File: config.mk
export PLATFORM = asap7
export DESIGN_NAME = dmem_arbiter
export DESIGN_NICKNAME = d
export VERILOG_FILES = /design/src/rtl/dmem_pkg.sv /design/src/rtl/dmem_arbiter_rr_picker.sv /design/src/rtl/dmem_arbiter.sv
export SDC_FILE = /design/constraint.sdc
export NUM_CORES = 1
export LEC_CHECK = 0
export BUFFER_PORTS_ARGS = -buffer_cell BUFx2_ASAP7_75t_R
export CAP_MARGIN = 15
export CORE_ASPECT_RATIO = 0.6
export CORE_MARGIN = 1
export CORE_UTILIZATION = 35
export CORNER = TC
export DETAILED_ROUTE_END_ITERATION = 8
export SKIP_CTS_REPAIR_TIMING = 1
export SYNTH_ARGS = -nofsm -noshare
export SYNTH_HDL_FRONTEND = slang
export SYNTH_SLANG_ARGS = --single-unit
File: constraint.sdc
# times in ps, capacitances in fF
create_clock -name clk -period 452 [get_ports clk]
set_input_delay 45.2 -clock clk [delete_from_list [all_inputs] [get_ports clk]]
set_output_delay 45.2 -clock clk [all_outputs]
set_load 2 [all_outputs]
File: src/rtl/dmem_pkg.sv
// Shared types and constants for the data-memory arbiter.
// Consumers: dmem_arbiter, rr_picker.
package dmem_pkg;

  // funct3 size/sign encodings, shared by loads and stores
  localparam logic [2:0] BYTE   = 3'b000;
  localparam logic [2:0] HALF   = 3'b001;
  localparam logic [2:0] WORD   = 3'b010;
  localparam logic [2:0] BYTE_U = 3'b100;
  localparam logic [2:0] HALF_U = 3'b101;

  typedef enum logic [1:0] {
    IDLE   = 2'd0,
    ACCESS = 2'd1,
    RESP   = 2'd2
  } arb_state_t;

  typedef struct packed {
    logic [31:0] addr;
    logic [31:0] wdata;
    logic        write;
    logic [2:0]  funct3;
  } mem_req_t;

  // Halfword accesses need addr[0]==0 and word accesses need addr[1:0]==0.
  // funct3[1:0] carries the size for both the signed and unsigned forms.
  function automatic logic is_misaligned(input logic [2:0] funct3, input logic [31:0] addr);
    case (funct3[1:0])
      2'b01:   return addr[0];
      2'b10:   return |addr[1:0];
      default: return 1'b0;
    endcase
  endfunction

endpackage

File: src/rtl/dmem_arbiter_rr_picker.sv
// rr_picker: combinational two-way winner select.
// PRIO_MODE 0 = round-robin on rr_ptr_i, 1 = port 1 wins ties.
module rr_picker #(
  parameter int PRIO_MODE = 0
) (
  input  logic [1:0] req_valid_i,
  input  logic       rr_ptr_i,
  output logic       grant_valid_o,
  output logic       winner_o
);

  // Pick the winning port; only a tie consults the priority mode
  // NOTE: every output of a combinational block gets a default first, otherwise a latch is inferred.
  always_comb begin
    grant_valid_o = |req_valid_i;
    winner_o      = 1'b0;
    case (req_valid_i)
      2'b01:   winner_o = 1'b0;
      2'b10:   winner_o = 1'b1;
      2'b11:   winner_o = (PRIO_MODE == 1) ? 1'b1 : rr_ptr_i;
      default: winner_o = 1'b0;
    endcase
  end

endmodule

File: src/rtl/dmem_arbiter.sv
// dmem_arbiter: two-requester arbiter/sequencer in front of the shared
// data_memory port. Port 0 = fetch/debug, port 1 = load_store_unit.
// Flow: IDLE (grant) -> ACCESS (memory driven until mem_ready or timeout)
//       -> RESP (one-cycle response pulse to the owner) -> IDLE.
// Optional: define DMEM_ARB_MISALIGN_EN to reject misaligned halfword/word
// requests at grant time, answering with resp_err without touching memory.
module dmem_arbiter #(
  parameter int PRIO_MODE      = 0,
  parameter int TIMEOUT_CYCLES = 16,
  parameter int CNT_W          = 8
) (
  input  logic             clk,
  input  logic             rst,
  input  logic [1:0]       req_valid,
  output logic [1:0]       req_ready,
  input  logic [1:0][31:0] req_addr,
  input  logic [1:0][31:0] req_wdata,
  input  logic [1:0]       req_write,
  input  logic [1:0][2:0]  req_funct3,
  output logic [1:0]       resp_valid,
  output logic [31:0]      resp_rdata,
  output logic             resp_err,
  output logic [31:0]      mem_addr,
  output logic [31:0]      mem_write_data,
  output logic             mem_write,
  output logic             mem_read,
  output logic [2:0]       mem_funct3,
  input  logic [31:0]      mem_read_data,
  input  logic             mem_ready,
  output logic             busy
);

  import dmem_pkg::*;

  localparam logic [CNT_W-1:0] CNT_LAST = CNT_W'(TIMEOUT_CYCLES - 1);

  arb_state_t       state_q;
  logic             rr_ptr_q;
  logic             owner_q;
  mem_req_t         req_q;
  logic [CNT_W-1:0] cnt_q;
  logic [1:0]       resp_valid_q;
  logic [31:0]      resp_rdata_q;
  logic             resp_err_q;

  logic             grant_valid;
  logic             winner;
  mem_req_t         sel_req;
  logic             in_access;

  rr_picker #(
    .PRIO_MODE(PRIO_MODE)
  ) u_picker (
    .req_valid_i  (req_valid),
    .rr_ptr_i     (rr_ptr_q),
    .grant_valid_o(grant_valid),
    .winner_o     (winner)
  );

  // Winner's request fields and the same-cycle accept pulse (IDLE only)
  always_comb begin
    sel_req.addr   = req_addr[winner];
    sel_req.wdata  = req_wdata[winner];
    sel_req.write  = req_write[winner];
    sel_req.funct3 = req_funct3[winner];
    req_ready      = '0;
    if (!rst && state_q == IDLE && grant_valid) req_ready[winner] = 1'b1;
  end

  // Memory side is a pure decode of registered state, so it stays stable across ACCESS
  assign in_access      = (state_q == ACCESS);
  assign mem_addr       = in_access ? req_q.addr   : '0;
  assign mem_write_data = in_access ? req_q.wdata  : '0;
  assign mem_funct3     = in_access ? req_q.funct3 : '0;
  assign mem_write      = in_access &  req_q.write;
  assign mem_read       = in_access & ~req_q.write;
  assign busy           = (state_q != IDLE);
  assign resp_valid     = resp_valid_q;
  assign resp_rdata     = resp_rdata_q;
  assign resp_err       = resp_err_q;

  // Arbitration FSM; reset abandons any transaction in flight without a response
  // NOTE: sequential state uses non-blocking assignments so every register samples pre-edge values.
  always_ff @(posedge clk) begin
    if (rst) begin
      state_q      <= IDLE;
      rr_ptr_q     <= 1'b0;
      owner_q      <= 1'b0;
      req_q        <= '0;
      cnt_q        <= '0;
      resp_valid_q <= '0;
      resp_rdata_q <= '0;
      resp_err_q   <= 1'b0;
    end else begin
      case (state_q)
        IDLE: begin
          if (grant_valid) begin
            req_q    <= sel_req;
            owner_q  <= winner;
            rr_ptr_q <= ~winner;
            cnt_q    <= '0;
`ifdef DMEM_ARB_MISALIGN_EN
            if (is_misaligned(sel_req.funct3, sel_req.addr)) begin
              resp_valid_q[winner] <= 1'b1;
              resp_rdata_q         <= '0;
              resp_err_q           <= 1'b1;
              state_q              <= RESP;
            end else begin
              state_q <= ACCESS;
            end
`else
            state_q <= ACCESS;
`endif
          end
        end
        ACCESS: begin
          // mem_ready takes precedence over a timeout landing in the same cycle
          if (mem_ready) begin
            resp_valid_q[owner_q] <= 1'b1;
            resp_rdata_q          <= req_q.write ? 32'd0 : mem_read_data;
            resp_err_q            <= 1'b0;
            state_q               <= RESP;
          end else if (cnt_q == CNT_LAST) begin
            resp_valid_q[owner_q] <= 1'b1;
            resp_rdata_q          <= '0;
            resp_err_q            <= 1'b1;
            state_q               <= RESP;
          end else begin
            cnt_q <= cnt_q + 1'b1;
          end
        end
        RESP: begin
          resp_valid_q <= '0;
          resp_rdata_q <= '0;
          resp_err_q   <= 1'b0;
          state_q      <= IDLE;
        end
        default: state_q <= IDLE;
      endcase
    end
  end

endmodule

==> results of run 1 <==
[report_power, final]
| part | switching [mW] | internal [mW] | total [mW] |
|---|---|---|---|
| Clock | 0.122 | 0.215 | 0.337 |
| Combinational | 0.0827 | 0.0916 | 0.174 |
| Sequential | 0.0103 | 0.337 | 0.348 |
| Total | 0.215 | 0.644 | 0.859 |
[logic make-up after synthesis]
logic type | after synthesis | synth area share
AO/OA/AOI/OAI | 152 | 0.256
buffers and inverters | 152 | 0.109
flip-flops | 115 | 0.432
AND/OR/NAND/NOR | 178 | 0.203
[state kept, by name (all words and copies together) (netlist names)]
register,flops
owner_q,1
resp_valid,2
cnt_q,8
resp_err,1
state_q,2
req_q,68
resp_rdata,32
rr_ptr_q,1
[layout make-up]
class / instances / area [sq um] / share of cell area
flip-flops and latches: 115 / 33.5 / 0.298
multi-input cells: 330 / 35.6 / 0.317
repair buffers: 427 / 31.3 / 0.278
well taps: 84 / 2.45 / 0.0218
clock buffers: 31 / 5.00 / 0.0444
inverters: 102 / 4.48 / 0.0398
clock inverters: 1 / 0.0729 / 0.000648
[Yosys cell counts]
cell type  instances
INVx1            102
NOR2x1            64
AND3x1            91
BUFx3              9
DFFHQNx1         115
NAND2x1            4
OA21x2            23
OR4x2              1
OAI21x1            5
AND4x1             1
OR2x2              3
NAND2x2            1
AO21x2            30
OR3x1              5
OA31x2             1
NOR2x2             1
AO22x1            31
AND5x1             1
AOI22x1            1
BUFx6f             3
BUFx2             38
OR4x1              1
AO222x2           45
OA211x2            3
AO21x1            10
AOI21x1            2
AO32x1             1
AND2x2             5
[routing by layer]
layer  track usage  share of wire  vias to the layer above
M3           0.125           0.37                      534
M5          0.0385          0.059                        0
M1               -              -                     2872
M7               0              0                        -
M4          0.0762           0.16                      165
M2           0.215           0.41                     3663
M6               0              0                        0
[stage by stage]
stage	power [mW]	hold WS [ps]
after floorplan	0.459	54.3
after global placement	0.503	59.3
after detailed placement	0.503	58.6
after CTS	0.837	-17.6
after global routing	0.885	0.318
final	0.859	4.75
[path summary, 6_finish.rpt]
| kind | endpoint | depth (start not counted) | slack [ps] |
|---|---|---|---|
| max | req_ready[1] | 4 | 28 |
| max reg2reg | req_q[27]$_SDFFE_PP0P_ | 6 | 98 |
| min reg2reg | cnt_q[2]$_SDFFE_PP0P_ | 1 | 60 |
| min | req_q[56]$_SDFFE_PP0P_ | 3 | 5 |
[worst reg2reg max path: stages, from the launching register on]
cell      delay (ps)
DFFHQNx1          60
AND2x2            31
OA211x2           59
AND2x2            69
BUFx3             56
AO222x2           53
BUFx2             21
==> flow_summary.ini, run 1 <==
[yosys]
synth_cell_type_count = 28
synth_cells = 597
yosysWarnings = 1
synth_area_per_cell_sq_um = 0.130
ys_seq_area_frac = 0.432
synth_area_leaders = DFFHQNx1 (43%), AND3x1 (10%), AO222x2 (10%)
synth_fp_nets = 770
synth.largest_area_cell = DFFHQNx1
syn_area_sq_um = 77.6
synth_top_area_frac = 0.432
ys_ff_latch = 115

[place]
portBuffers = 279
gp_congestion = 0.561
dp_hpwl_um = 1610
place_ws_ps = 115
place_inst = 919
place_area_sq_um = 97.3

[layout]
final_common_cell = BUFx2
fillers = 1205
layout.cells.non_filler = 1090
final_nets = 1166
fin_util = 0.518
num_antenna_cells = 0
post-route-cell-area_sq_um = 113
layout_common_cells = BUFx2 (424), DFFHQNx1 (114), INVx1 (101)
layout-area-overhead-vs-synth_pct = 44.9
drive_gt1_frac = 0.571

[worst_setup_path]
crit_path_end_kind = output pin
critPathRequiredTime_ps = 407
path_buf_inv = 1
crit_slowest_cell = AND2x2
path_cells = AND2x2 > OA211x2 > AND2x2 > BUFx2
crit_fanout = 47
timing.rr.start = state_q[0]$_SDFFE_PP0P_
critPathTopFamily = simple AND/OR/NAND/NOR gates
critPathMaxStageDelay_ps = 95
cp.arrival_ps = 379
crit_top_cell = AND2x2
crit_start = state_q[0]$_SDFFE_PP0P_
cp-start-kind = register
worstSetupPathType = reg -> out

[floorplanning]
rows = 42
die_area_sq_um = 287
core_sq_um = 217
ioPinCount = 280
initial_utilization = 0.357
dieHeight_um = 13.5
die_x_um = 21.2

[grt]
grt.overflow.total = 0
grt_first_pass_wirelength_um = 3240
grt_pass1_vias = 5985
grt_start_max_net_pins = 59
grt_usage = 0.0905

[clock_tree]
cts_tree = done
cts-root-buf = BUFx4
ctsHtreeMaxLevel = 4
cts_buffers = 17
clock_latency_ps = 82
ctsLongestPathBuffers = 2
cts.reportedPaths.clkPinSlew_ps = 14
cts_sinks = 115

[routing]
drt-initial-drc-count = 188
m3_wirelength_um = 863
wl_um = 2300
wl_m4_um = 368
drc = 0
viasPerCell = 6.64
wl_m2_um = 933
first_pass_iters = 3
vias = 7234
antenna_left = 0
wl_per_cell_um = 2.11

[sta]
maxSlewViolCount = 0
setup_viol = 0
timing.slew.headroom = 0.446
fin_crit_ps = 424
hold_viol = 0
clock.fmax_mhz = 2360
worst_slew_pin_slew_ps = 177
rsz0062_at_grt = no
fin_skew_ps = 4.75
min_period_over_period = 0.938
fin_tns_setup_ps = 0
final.setup.worst_slack_ps = 27.8

[power_and_ir_drop]
p_per_area_nw_per_um2 = 7640
peakVddDrop_mv = 3.57
leakage_nw = 107

[hold_path]
hold_class = in -> reg
min_from = req_addr[52]

[outcome]
status = finished clean

[flow_run]
drv_cap = 0
No activity file was read; power rests on OpenSTA's default activity.
==> inputs of run 2 (changes only) <==
ABC_AREA = 1   (was unset)
CTS_BUF_LIST = BUFx16f_ASAP7_75t_R   (was unset)
==> flow_summary.ini, run 2 <==
[yosys]
synth_area_leaders = DFFHQNx1 (34%), NOR2x1 (11%), AOI21x1 (9.0%)
synth_top_area_frac = 0.339
synth_cells = 803
synth_fp_nets = 976
yosys-top-cells-count = NOR2x1 (130), DFFHQNx1 (115), INVx1 (82), AOI21x1 (76), NAND2x1 (75)
ys_seq_area_frac = 0.339
synthFlopType = DFFHQNx1
synth_cell_type_count = 21
yosysWarnings = 1
synth.most_common_cell = NOR2x1
synth_area_per_cell_sq_um = 0.123
syn_area_sq_um = 98.9
ys_ff_latch = 115
synth.largest_area_cell = DFFHQNx1
async_flop_share = 0

[grt]
grt.overflow.total = 0
top_usage_layer = M2
grt_first_pass_wirelength_um = 3900
gr-usage-m2 = 0.213
grt_start_max_net_pins = 81
grt_pass1_vias = 7443
grt_usage = 0.0872
use_m4 = 0.0516
m3_usage = 0.134

[place]
place_inst = 1128
gp_congestion = 0.536
portBuffers = 279
place_ws_ps = 92.7
dp_hpwl_um = 1880
place_area_sq_um = 119

[routing]
first_pass_iters = 4
vias = 7888
wl_per_cell_um = 2.21
drt-initial-drc-count = 156
viasPerCell = 6.75
wl_m4_um = 341
drc = 0
wl_m2_um = 1100
m3_wirelength_um = 986
antenna_left = 0
wl_um = 2580

[power_and_ir_drop]
p_per_area_nw_per_um2 = 8080
switching_share = 0.309
total_power_mw = 1.02
seqPwrFrac = 0.363
p_comb_frac = 0.236
switching_power_mw = 0.314
leakage_nw = 111
peakVddDrop_mv = 3.57
pwr-share-clk = 0.401
internal-power_mw = 0.701

[layout]
layout.cells.non_filler = 1169
layout_common_cells = BUFx2 (291), NOR2x1 (130), DFFHQNx1 (115)
regArea_sq_um = 33.5
layout-area-overhead-vs-synth_pct = 27.1
top_register = req_q
post-route-cell-area_sq_um = 126
final_nets = 1239
multiInputGateArea_sq_um = 56.8
drive_gt1_frac = 0.332
largest_register_ffs = 68
fin_util = 0.457
num_antenna_cells = 0
final_common_cell = BUFx2
fillers = 1466

[sta]
hold_viol = 0
min_period_over_period = 0.912
holdWs_ps = 1.90
clock.fmax_mhz = 2430
rsz0062_at_grt = no
fin_crit_ps = 412
worst_slew_pin_slew_ps = 221
fin_tns_setup_ps = 0
maxSlewViolCount = 0
fin_skew_ps = 10.1
timing.slew.headroom = 0.309
setup_viol = 0
final.setup.worst_slack_ps = 39.8

[hold_path]
hold_depth = 3
hold_class = in -> reg
holdPathEnd = req_q[52]$_SDFFE_PP0P_
min_from = req_addr[16]

[clock_tree]
ctsHtreeMaxLevel = 4
cts.reportedPaths.clkPinSlew_ps = 11
cts_sinks = 115
clock_latency_ps = 64
ctsLongestPathBuffers = 2
cts_buffers = 17
cts-root-buf = BUFx16f
cts_tree = done

[worst_setup_path]
cp-start-kind = register
worstSetupPathType = reg -> out
crit_fanout = 22
timing.rr.start = state_q[1]$_SDFFE_PP0P_
crit_path_end_kind = output pin
r2r_slack_ps = 80
rr_endpoint = req_q[37]$_SDFFE_PP0P_
cp.arrival_ps = 367
critPathRequiredTime_ps = 407
r2r_cells = 7

[outcome]
status = finished clean

[floorplanning]
core_sq_um = 275
die_area_sq_um = 356
rows = 47
die_x_um = 23.7
ioPinCount = 280
initial_utilization = 0.360
dieHeight_um = 15.0

[flow_run]
drv_cap = 0
==> run 2: cell count changes in the layout (fill, tap and decap cells not counted), sizes merged, moves of 36 or more <==
cell | before | now
BUF | 458 | 323
AOI21 | 2 | 76
NAND2 | 5 | 79
NOR2 | 65 | 134
OAI21 | 5 | 71
NAND3 | 0 | 49
AO222 | 45 | 0
AND3 | 91 | 55
==> run 2: metal layers <==
metal,vias up,part of all wire
M2,4101,0.43
M4,166,0.13
M3,487,0.38
M1,3134,-
M7,-,0
M5,0,0.060
M6,0,0
==> run 2: cell type report <==
type | count | share of cell area
inverter | 83 | 0.0290
clock inverter | 11 | 0.00534
multi-input combinational | 543 | 0.452
timing repair buffer | 306 | 0.182
sequential | 115 | 0.267
tap | 94 | 0.0218
clock buffer | 17 | 0.0434
==> run 2: critical path, stage by stage, from the launching register on <==
cell and delay [ps]:
DFFHQNx1 68, NAND2x2 29, NOR2x2 34, NAND2x2 46, NOR2x2 69, BUFx2 46
==> run 2: worst max path at each step <==
stage / from / endpoint / slack, ps
5_1_grt: state_q[1]$_SDFFE_PP0P_ / req_ready[0] / 25
2_1_floorplan: state_q[0]$_SDFFE_PP0P_ / mem_funct3[0] / 170
3_5_place_dp: state_q[1]$_SDFFE_PP0P_ / req_q[41]$_SDFFE_PP0P_ / 93
6_report: state_q[1]$_SDFFE_PP0P_ / req_ready[0] / 40
3_3_place_gp: state_q[1]$_SDFFE_PP0P_ / req_q[23]$_SDFFE_PP0P_ / 99
4_1_cts: state_q[1]$_SDFFE_PP0P_ / req_ready[0] / 40
==> run 2: logic make-up after synthesis <==
family                 after synthesis  share of synthesized area
and+or+nand+nor                    359                      0.360
AOI/OAI and AO/OA                  184                      0.215
buffers and inverters              145                     0.0862
DFF                                115                      0.339
==> run 2: power groups by stage <==
stage | Sequential [mW] | Clock, mW | Combinational [mW]
6_report | 0.369 | 0.407 | 0.239
3_3_place_gp | 0.376 | 0 | 0.239
3_5_place_dp | 0.376 | 0 | 0.239
5_1_grt | 0.370 | 0.423 | 0.252
2_1_floorplan | 0.373 | 0 | 0.185
4_1_cts | 0.369 | 0.412 | 0.240
==> inputs of run 3 (changes only) <==
ABC_AREA = unset   (was 1)
==> flow_summary.ini, run 3 (same netlist as run 1, synthesis figures left out) <==
[outcome]
status = finished clean

[layout]
drive_gt1_frac = 0.495
layout_common_cells = BUFx2 (279), DFFHQNx1 (114), INVx1 (107)
fin_util = 0.476
largest_register_ffs = 68
layout.cells.non_filler = 951
final_nets = 1027
layout-area-overhead-vs-synth_pct = 33.4
final_common_cell = BUFx2
num_antenna_cells = 0
multiInputGateArea_sq_um = 35.6
fillers = 1207
regArea_sq_um = 33.5
top_register = req_q
post-route-cell-area_sq_um = 104

[clock_tree]
ctsHtreeMaxLevel = 4
ctsLongestPathBuffers = 2
cts.reportedPaths.clkPinSlew_ps = 10
cts_sinks = 115
clock_latency_ps = 58
cts-root-buf = BUFx16f
cts_buffers = 17
cts_tree = done

[sta]
fin_crit_ps = 396
holdWs_ps = 10.4
timing.slew.headroom = 0.429
worst_slew_pin_slew_ps = 183
final.setup.worst_slack_ps = 56.0
min_period_over_period = 0.876
rsz0062_at_grt = no
setup_viol = 0
fin_tns_setup_ps = 0
clock.fmax_mhz = 2530
maxSlewViolCount = 0
fin_skew_ps = 4.67
hold_viol = 0

[hold_path]
hold_class = in -> reg

[grt]
grt_first_pass_wirelength_um = 3230
grt_start_max_net_pins = 59
grt.overflow.total = 0
grt_pass1_vias = 5984
grt_usage = 0.0903

[worst_setup_path]
crit_fanout = 47
worstSetupPathType = reg -> out
critPathRequiredTime_ps = 407
cp-start-kind = register
cp.arrival_ps = 351
crit_path_end_kind = output pin

[routing]
antenna_left = 0
drc = 0
drt-initial-drc-count = 171
wl_per_cell_um = 2.31
vias = 6526
wl_um = 2200
first_pass_iters = 3
viasPerCell = 6.86

[floorplanning]
rows = 42
die_area_sq_um = 287
dieHeight_um = 13.5
initial_utilization = 0.357
core_sq_um = 217
ioPinCount = 280
die_x_um = 21.2

[place]
place_area_sq_um = 97.3
dp_hpwl_um = 1610
place_inst = 919
place_ws_ps = 115
gp_congestion = 0.561
portBuffers = 279

[power_and_ir_drop]
p_per_area_nw_per_um2 = 8710
leakage_nw = 98.7
peakVddDrop_mv = 3.68
total_power_mw = 0.902

[flow_run]
drv_cap = 0
run 3: cell count changes in the layout (fill, tap and decap cells not counted), moves of 30 or more:
cell / delta
AO222x2: +45
OR3x1: -30
NAND3x1: -49
NOR2x1: -66
AO21x2: +30
AO22x1: +31
NAND2x1: -71
OAI21x1: -66
AOI21x1: -74
AND3x1: +36
run 3: worst paths after layout:
check	start	endpoint	slack (ps)	depth (start not counted)
setup / recovery	state_q[0]$_SDFFE_PP0P_	req_ready[1]	56	4
hold / removal	req_wdata[6]	req_q[10]$_SDFFE_PP0P_	10	2
setup reg to reg	state_q[1]$_SDFFE_PP0P_	resp_rdata[27]$_SDFFE_PP0P_	111	6
hold reg to reg	cnt_q[2]$_SDFFE_PP0P_	cnt_q[2]$_SDFFE_PP0P_	60	1
run 3: routing by layer:
| metal | part of all wire | global-route usage | wire length, um |
|---|---|---|---|
| M2 | 0.43 | 0.215 | 936 |
| M3 | 0.34 | 0.124 | 751 |
| M4 | 0.16 | 0.0762 | 350 |
| M5 | 0.072 | 0.0385 | 158 |
| M6 | 0 | 0 | 0 |
| M7 | 0 | 0 | 0 |
run 3: final cells by class:
type                       count  area share
timing repair buffer         288       0.205
clock inverter                15     0.00774
multi-input combinational    330       0.344
tap                           84      0.0237
inverter                     102      0.0432
clock buffer                  17      0.0527
sequential                   115       0.324
run 3: power by group:
| part | switching [mW] | leakage (nW) | internal (mW) | total, mW |
|---|---|---|---|---|
| Clock | 0.143 | 9.34 | 0.263 | 0.406 |
| Combinational | 0.0754 | 63.7 | 0.0714 | 0.147 |
| Sequential | 0.0103 | 25.7 | 0.339 | 0.349 |
| Total | 0.229 | 98.7 | 0.673 | 0.902 |
run 3: critical path, stage by stage, from the launching register on:
cell and delay (ps):
DFFHQNx1 60, AND2x2 30, OA211x2 53, AND2x2 90
BUFx2 48
